`src/rtl/pin_stamp_if.sv`:
```
// rtl/pin_stamp_if.sv - capture strobe and FIFO readout bus for pin_stamp
interface pin_stamp_if #(
  parameter int COARSE_W = 12
);
  logic                str;
  logic                pin_out;
  logic [2:0]          ptime;
  logic                rd_en;
  logic [COARSE_W+4:0] dout;
  logic                empty;
  logic                full;
  logic [7:0]          ovf_cnt;

  modport master (
    output str, pin_out, ptime, rd_en,
    input  dout, empty, full, ovf_cnt
  );

  modport slave (
    input  str, pin_out, ptime, rd_en,
    output dout, empty, full, ovf_cnt
  );
endinterface

```
`src/rtl/pin_stamp.sv`:
```
// rtl/pin_stamp.sv - pin edge time stamper with FWFT FIFO (optional PIN_STAMP_ROLLOVER_EN markers)
module pin_stamp #(
  parameter int COARSE_W = 12,
  parameter int DEPTH    = 16
) (
  input  logic        i_clk300,
  input  logic        i_rst,
  pin_stamp_if.slave  bus
);
  localparam int AW = $clog2(DEPTH);
  localparam int WW = COARSE_W + 5;

  logic [COARSE_W-1:0] r_coarse;
  logic [AW:0]         r_wp;
  logic [AW:0]         r_rp;
  logic [WW-1:0]       r_mem [DEPTH];
  logic [7:0]          r_ovf;

  logic                w_empty;
  logic                w_full;
  logic                w_do_rd;
  logic                w_wr_req;
  logic                w_do_wr;
  logic                w_drop;
  logic [WW-1:0]       w_word;

  // Free-running coarse time base, restarts at zero out of reset
  always_ff @(posedge i_clk300) begin
    if (i_rst) r_coarse <= '0;
    else       r_coarse <= r_coarse + 1'b1;
  end

`ifdef PIN_STAMP_ROLLOVER_EN
  logic r_pend;

  // Edge word wins over a pending rollover marker
  always_comb begin
    w_wr_req = bus.str | r_pend;
    if (bus.str) w_word = {1'b0, bus.pin_out, r_coarse, bus.ptime};
    else         w_word = {2'b10, {COARSE_W{1'b0}}, 3'b000};
  end

  // Pending flag: set when the counter wraps, cleared once a marker slot is used
  always_ff @(posedge i_clk300) begin
    if (i_rst)                 r_pend <= 1'b0;
    else if (r_coarse == '1)   r_pend <= 1'b1;
    else if (!bus.str)         r_pend <= 1'b0;
  end
`else
  // Only edge words are ever formed
  always_comb begin
    w_wr_req = bus.str;
    w_word   = {1'b0, bus.pin_out, r_coarse, bus.ptime};
  end
`endif

  // Extra wrap bit on the pointers separates full from empty
  assign w_empty = (r_wp == r_rp);
  assign w_full  = (r_wp[AW] != r_rp[AW]) && (r_wp[AW-1:0] == r_rp[AW-1:0]);
  assign w_do_rd = bus.rd_en & ~w_empty;
  assign w_do_wr = w_wr_req & (~w_full | w_do_rd);
  assign w_drop  = w_wr_req & w_full & ~w_do_rd;

  // Storage array; a write into the slot being popped is safe since the pop uses the old value
  always_ff @(posedge i_clk300) begin
    if (w_do_wr && !i_rst) r_mem[r_wp[AW-1:0]] <= w_word;
  end

  // Pointer update
  always_ff @(posedge i_clk300) begin
    if (i_rst) begin
      r_wp <= '0;
      r_rp <= '0;
    end else begin
      if (w_do_wr) r_wp <= r_wp + 1'b1;
      if (w_do_rd) r_rp <= r_rp + 1'b1;
    end
  end

  // Saturating count of words lost to a full FIFO
  always_ff @(posedge i_clk300) begin
    if (i_rst)                         r_ovf <= '0;
    else if (w_drop && r_ovf != 8'hFF) r_ovf <= r_ovf + 1'b1;
  end

  assign bus.dout    = w_empty ? '0 : r_mem[r_rp[AW-1:0]];
  assign bus.empty   = w_empty;
  assign bus.full    = w_full;
  assign bus.ovf_cnt = r_ovf;
endmodule

```
`src/flat_wrapper.sv`:
```
// flat-port wrapper written by rule: the top's interface ports become plain ports
module pin_stamp_flat 
#(
  parameter int COARSE_W = 12,
  parameter int DEPTH    = 16
)
  (i_clk300, i_rst, bus_str, bus_pin_out, bus_ptime, bus_rd_en, bus_dout, bus_empty, bus_full, bus_ovf_cnt);
  pin_stamp_if #(.COARSE_W(COARSE_W)) bus_i ();
  input  logic i_clk300;
  input  logic i_rst;
  input wire logic [$bits(bus_i.str)-1:0] bus_str;
  input wire logic [$bits(bus_i.pin_out)-1:0] bus_pin_out;
  input wire logic [$bits(bus_i.ptime)-1:0] bus_ptime;
  input wire logic [$bits(bus_i.rd_en)-1:0] bus_rd_en;
  output wire logic [$bits(bus_i.dout)-1:0] bus_dout;
  output wire logic [$bits(bus_i.empty)-1:0] bus_empty;
  output wire logic [$bits(bus_i.full)-1:0] bus_full;
  output wire logic [$bits(bus_i.ovf_cnt)-1:0] bus_ovf_cnt;
  assign bus_i.str = bus_str;
  assign bus_i.pin_out = bus_pin_out;
  assign bus_i.ptime = bus_ptime;
  assign bus_i.rd_en = bus_rd_en;
  assign bus_dout = bus_i.dout;
  assign bus_empty = bus_i.empty;
  assign bus_full = bus_i.full;
  assign bus_ovf_cnt = bus_i.ovf_cnt;
  pin_stamp #(.COARSE_W(COARSE_W), .DEPTH(DEPTH)) u_core (.i_clk300(i_clk300), .i_rst(i_rst), .bus(bus_i));
endmodule
```
`config.mk`:
```
export PLATFORM = asap7
export DESIGN_NAME = pin_stamp_flat
export DESIGN_NICKNAME = d
export VERILOG_FILES = /design/src/rtl/pin_stamp_if.sv /design/src/rtl/pin_stamp.sv /design/src/flat_wrapper.sv
export SDC_FILE = /design/constraint.sdc
export NUM_CORES = 1
export LEC_CHECK = 0
export BUFFER_PORTS_ARGS = -buffer_cell BUFx2_ASAP7_75t_R
export CORE_MARGIN = 1
export CORE_UTILIZATION = 50
export CORNER = BC
export CTS_BUF_LIST = BUFx8_ASAP7_75t_R
export CTS_CLUSTER_DIAMETER = 40
export DETAILED_ROUTE_END_ITERATION = 10
export PLACE_DENSITY = 0.68
export SYNTH_ARGS = -nofsm -noshare
export SYNTH_HDL_FRONTEND = slang
export SYNTH_SLANG_ARGS = --single-unit
```
`constraint.sdc`:
```
# times in ps, capacitances in fF
create_clock -name i_clk300 -period 370 [get_ports i_clk300]
set_input_delay 55.5 -clock i_clk300 [delete_from_list [all_inputs] [get_ports i_clk300]]
set_output_delay 55.5 -clock i_clk300 [all_outputs]
set_load 0.5 [all_outputs]
```
==> results.ini, run 1 <==
[hold_path]
hold-path-cell-count=2
hp-start=i_rst
holdPathEnd=u_core.bus.ovf_cnt[7]
hp-class=in2reg

[synthesis]
synth_top_area_cell=DFFHQNx1
syn_area_um2=203.5
syn_inst=1585
yosysTopAreaCellShare=0.4155
seq_area_frac_synth=0.4155
synth_cell_type_count=34
synth_nets=1593
synth-warning-count=1
synth.avg_cell_area_um2=0.1284
synth.area.top_cells=DFFHQNx1 42%, NAND2x1 9.1%, OA211x2 7.3%
synth-seq-cells=290

[sta]
finalCriticalPeriod_ps=373.8
grt_setup_unrepaired=no
timing.final.hold_violations=0
fmax_mhz=2675
relSlewSlack=0.4459
setup_viol=4
finalWorstSetupSlack_ps=-3.824
tightest_slew_ps=177.3
fin_skew_ps=3.372
timing.final.crit_share=1.010
drv_slew=0

[global_route]
grtUsageTotal=0.1003
grt_pass1_wl_um=6235
grt_overflow=0
top_usage_layer=M2
grt_max_degree=91
grt_util_m2=0.2537
grt_pass1_vias=11610
m3_usage=0.1981
use_m4=0.01796

[die]
die_h_um=22.18
start_util=0.5057
ios=35
core-area_um2=402.4
fp.dieArea_um2=491.7
rows=74
die_w_um=22.18

[placed_design]
portBuffers=33
gp_congestion=0.5578
placed_cells=1651
dp_hpwl_um=2578

[job]
drv_cap=0

[finish]
fin_nets=1548
stdcell_count=1713
synthToLayoutAreaGrowth_pct=3.238
antennaDiodeCount=0
drive_gt1_frac=0.3450

[critical_path]
critPathCaptureType=primary output
startpoint_type=flip-flop
regToRegStartpoint=u_core.r_wp[1]
worstPathArrival_ps=318
critPathMaxFanout=59
reg2reg_to=u_core.r_mem[10][10]
r2r_slack_ps=61
critical_path_class=reg2out
ff2ff_path_depth=6
required_ps=315

[route]
drtIter0Drc=334
vias=13060
drc=0
dr.pass1.iters=4
ant_nets=0
wl_um=4061
viasPerCell=7.624
wire_per_inst_um=2.371

[cts]
cts_buffers=35
clkSinkCount=290
insertion_delay_ps=61
htreeDepth=2
path_clk_slew_ps=12
root_buffer=BUFx8
cts_resized=0
postCtsHoldBufs=0
clockBufferDepth=3
postCtsSetupBuffers=0
cts_tree=done

[pwr]
p_per_area_nw_per_um2=14830
power_mw=3.115
leakage_nw=148.1
ir_worst_vdd_mv=4.265

[run_status]
violations=setup timing
outcome=finished with violations

-- cells by family (layout without fill, tap and decap cells) --
logic type | count (synthesis) | count (layout) | share of synthesized area
AO/OA/AOI/OAI | 457 | 457 | 0.2424
XOR/XNOR | 11 | 11 | 0.008812
buffers and inverters | 276 | 256 | 0.08897
flip-flops | 290 | 290 | 0.4155
other | 1 | 1 | 0.0002149
AND/OR/NAND/NOR | 550 | 550 | 0.2441
-- per-stage QoR --
stage | utilization | hold slack, ps | setup WS (ps) | setup TNS, ps | instance area, um^2
2_1_floorplan | - | 34.63 | 130.6 | 0 | 203.5
6_report | 0.5221 | 14.25 | -3.824 | -11.10 | 210.1
4_1_cts | 0.5221 | 11.06 | 9.725 | 0 | 210.1
3_3_place_gp | 0.4979 | 35.40 | 72.30 | 0 | 200.4
3_5_place_dp | 0.4979 | 35.83 | 69.11 | 0 | 200.4
5_1_grt | 0.5221 | 11.06 | 0.8069 | 0 | 210.1
-- sequential cells by signal, indices dropped and copies added (netlist names), named ones only --
register	count
u_core.bus.ovf_cnt	8
u_core.r_mem	256
u_core.r_coarse	12
u_core.r_rp	5
u_core.r_wp	5
-- cell usage in the layout, fill, tap and decap left out, types with 2 or more instances in the layout --
cell	synthesis	final
DFFHQNx1	290	288
INVx3	1	2
AO21x1	87	87
NOR2x1	38	38
INVx1	136	142
OR4x1	9	9
NAND2x2	5	5
BUFx3	13	21
NAND2x1	211	211
AND2x2	162	162
XOR2x2	7	7
BUFx6f	14	2
INVx2	1	3
OA21x2	99	99
OR3x1	54	54
OR2x2	18	18
BUFx8	0	53
XNOR2x2	2	2
AND3x1	23	23
AND4x1	16	16
OR5x1	7	7
AOI21x1	124	124
OA211x2	128	128
NOR3x1	3	3
OAI21x1	19	19
BUFx2	97	33
-- worst max-delay path, cell delays in order (launching register included) --
cell and delay (ps):
DFFHQNx3 67, BUFx3 45, OA211x2 51, OR3x1 23, AND4x1 16, BUFx2 15
-- synth_stat cells (all sizes together) --
cell    count
XNOR2       3
AND3       23
DFFHQN    290
NOR3        4
NOR2       38
TIELO       1
OA211     128
INV       138
AND4       16
OR4         9
AO21       87
AOI21     124
OR5         7
AND2      163
OA21       99
NAND2     216
NAND3       1
OAI21      19
AND5        1
OR2        18
OR3        54
XOR2        8
BUF       138
-- final cells by class --
type | count | area, um^2
Timing Repair Buffer | 56 | 4.534
Inverter | 138 | 6.080
Clock inverter | 9 | 0.4520
Sequential cell | 290 | 84.61
Tap cell | 148 | 4.316
Fill cell | 2014 | 192.3
Multi-Input combinational cell | 1018 | 100.8
Clock buffer | 53 | 9.273
Tie cell | 1 | 0.04374
-- per-layer routing --
metal  part of all wire  wire length [um]
M7                    0                 0
M6                    0                 0
M5                0.021                87
M4                0.078               318
M3                 0.48              1930
M2                 0.42              1725
-- worst max path at each step --
stage                              start                    to  slack (ps)  depth (start not counted)
final                          flip-flop          bus_dout[15]          -4                          5
after global routing           flip-flop          bus_dout[12]         0.8                          7
after CTS                      flip-flop          bus_dout[11]          10                          7
after detailed placement  u_core.r_wp[1]    u_core.r_mem[2][2]          69                          6
after global placement    u_core.r_wp[1]  u_core.r_mem[12][12]          72                          5
after floorplan                flip-flop          bus_dout[14]         131                          8
-- power by group --
group	internal (mW)	total, mW	switching (mW)
Clock	0.649	1.08	0.432
Combinational	0.322	0.560	0.238
Sequential	1.38	1.47	0.0892
Total	2.36	3.12	0.760
Power figures use the tool's default switching activity.
==> run 2, diff against run 1 <==
Settings changed: CORE_UTILIZATION 50 to 45, PLACE_DENSITY 0.68 to default.
==> results.ini, run 2 (synthesized netlist as in run 1, its figures left out) <==
[run_status]
outcome=finished, final reports clean

[placed_design]
placed_cells=1656  ; +0.30%
portBuffers=33  ; unchanged
placed_area_um2=200.5  ; about the same
gp_congestion=0.5575  ; about the same
dp_worst_setup_slack_ps=66.74  ; -2.364 ps
dp_hpwl_um=2590  ; +0.49%

[global_route]
grt_overflow=0  ; unchanged
grt_pass1_wl_um=6350  ; +1.8%
grt_max_degree=91  ; unchanged
grt_pass1_vias=11740  ; +1.1%
grtUsageTotal=0.09330  ; -0.007031

[die]
ios=35  ; unchanged
die_w_um=23.27  ; +4.9%
rows=78  ; +5.4%
core-area_um2=446.9  ; +11%
start_util=0.4554  ; -0.05035
die_h_um=23.27  ; +4.9%
fp.dieArea_um2=541.3  ; +10%

[pwr]
ir_worst_vdd_mv=5.142  ; +21%
leakage_nw=146.8  ; -0.82%
p_per_area_nw_per_um2=14420  ; -2.7%

[cts]
root_buffer=BUFx8
postCtsSetupBuffers=0  ; unchanged
postCtsHoldBufs=0  ; unchanged
path_clk_slew_ps=12  ; about the same
cts_buffers=36  ; +2.9%
clockBufferDepth=3  ; unchanged
clkSinkCount=290  ; unchanged
insertion_delay_ps=63  ; +2 ps
cts_resized=0  ; unchanged
cts_tree=done
htreeDepth=2  ; unchanged

[finish]
design_area_um2=209.1  ; -0.49%
antennaDiodeCount=0  ; unchanged
synthToLayoutAreaGrowth_pct=2.729
most-common-layout-cells=288 x DFFHQNx1, 211 x NAND2x1, 162 x AND2x2, 148 x INVx1, 128 x OA211x2
fin_nets=1546  ; -0.13%
layout_commonest_cell=DFFHQNx1
drive_gt1_frac=0.3387  ; -0.006369
largest_reg_flops=256  ; unchanged
stdcell_count=1715  ; +0.12%

[sta]
finalCriticalPeriod_ps=363.5  ; -10.32 ps
relSlewSlack=0.4715  ; +0.02561
fmax_mhz=2751  ; +2.8%
setup_viol=0  ; -4
timing.final.crit_share=0.9824  ; -0.02790
grt_setup_unrepaired=no
tightest_slew_ps=169.1  ; -8.196 ps
finalWorstSetupSlack_ps=6.500  ; +10.32 ps
fin_setup_tns_ps=0  ; +11.10 ps
drv_slew=0  ; unchanged
fin_skew_ps=4.456  ; +1.083 ps
timing.final.hold_violations=0  ; unchanged

[route]
vias=12990  ; -0.57%
dr.pass1.iters=4  ; unchanged
wire_per_inst_um=2.424  ; +2.2%
ant_nets=0  ; unchanged
drc=0  ; unchanged
top_layer_used=M5
routedLengthm2_um=1827  ; +5.9%
wl_um=4157  ; +2.4%
viasPerCell=7.571  ; -0.69%
wl_m3_um=1953  ; +1.2%
drtIter0Drc=252  ; -25%
route.m4.wl_um=285  ; -10%

[job]
drv_cap=0  ; unchanged

[critical_path]
required_ps=315  ; about the same
critical_path_class=reg2out
critPathMaxFanout=51  ; -14%
worstPathArrival_ps=308  ; -10 ps
critPathCaptureType=primary output
startpoint_type=flip-flop

[hold_path]
hp-class=in2reg

## run 2: changes by cell type in the layout (fill, tap and decap cells not counted)
| cell | previous run | this run |
|---|---|---|
| INVx1 | 142 | 148 |
| INVx3 | 2 | 3 |
| BUFx3 | 21 | 15 |
| BUFx8 | 53 | 45 |
| INVx2 | 3 | 1 |
| BUFx6f | 2 | 5 |
## run 2: cell type report
type                       count  area, um^2
fill                        2267       237.9
multi-input combinational   1018       100.8
sequential                   290       84.61
clock buffer                  45       7.873
inverter                     138       6.080
tap                          156       4.549
timing repair buffer          53       4.447
clock inverter                14      0.6707
tie                            1     0.04374
## run 2: per-layer routing
layer,global-route usage,vias up
M1,-,5138
M2,0.2333,7251
M3,0.1839,516
M4,0.01940,80
M5,0.01863,0
M6,0,0
M7,0,-
## run 2: path summary, 6_finish.rpt
path,startpoint,endpoint,slack [ps],cells past startpoint
max,flip-flop,bus_dout[11],7,6
min,i_rst,u_core.bus.ovf_cnt[7],13,2
min reg2reg,u_core.r_mem[10][3],u_core.r_mem[10][3],36,1
max reg2reg,u_core.r_wp[3],u_core.r_mem[6][11],62,6
## run 2: per-stage QoR
stage | hold WS (ps) | total power [mW] | utilization
final | 12.92 | 3.015 | 0.4678
after global routing | 9.541 | 3.103 | 0.4678
after CTS | 9.574 | 3.033 | 0.4678
after detailed placement | 35.83 | 2.069 | 0.4487
after global placement | 35.45 | 2.067 | 0.4487
after floorplan | 34.63 | 1.981 | -
## run 2: report_power, final
| group | total, mW | switching [mW] | internal [mW] | leakage, nW |
|---|---|---|---|---|
| registers | 1.47 | 0.0886 | 1.38 | 42.8 |
| clock network | 0.987 | 0.430 | 0.557 | 7.14 |
| logic | 0.555 | 0.235 | 0.319 | 96.9 |
| total | 3.02 | 0.754 | 2.26 | 147 |
## run 2: worst max-delay path, stage by stage (launching register included)
cell	delay [ps]
DFFHQNx3	54
BUFx3	35
OA211x2	59
OR3x1	21
OA21x2	15
AND4x1	13
BUFx2	14
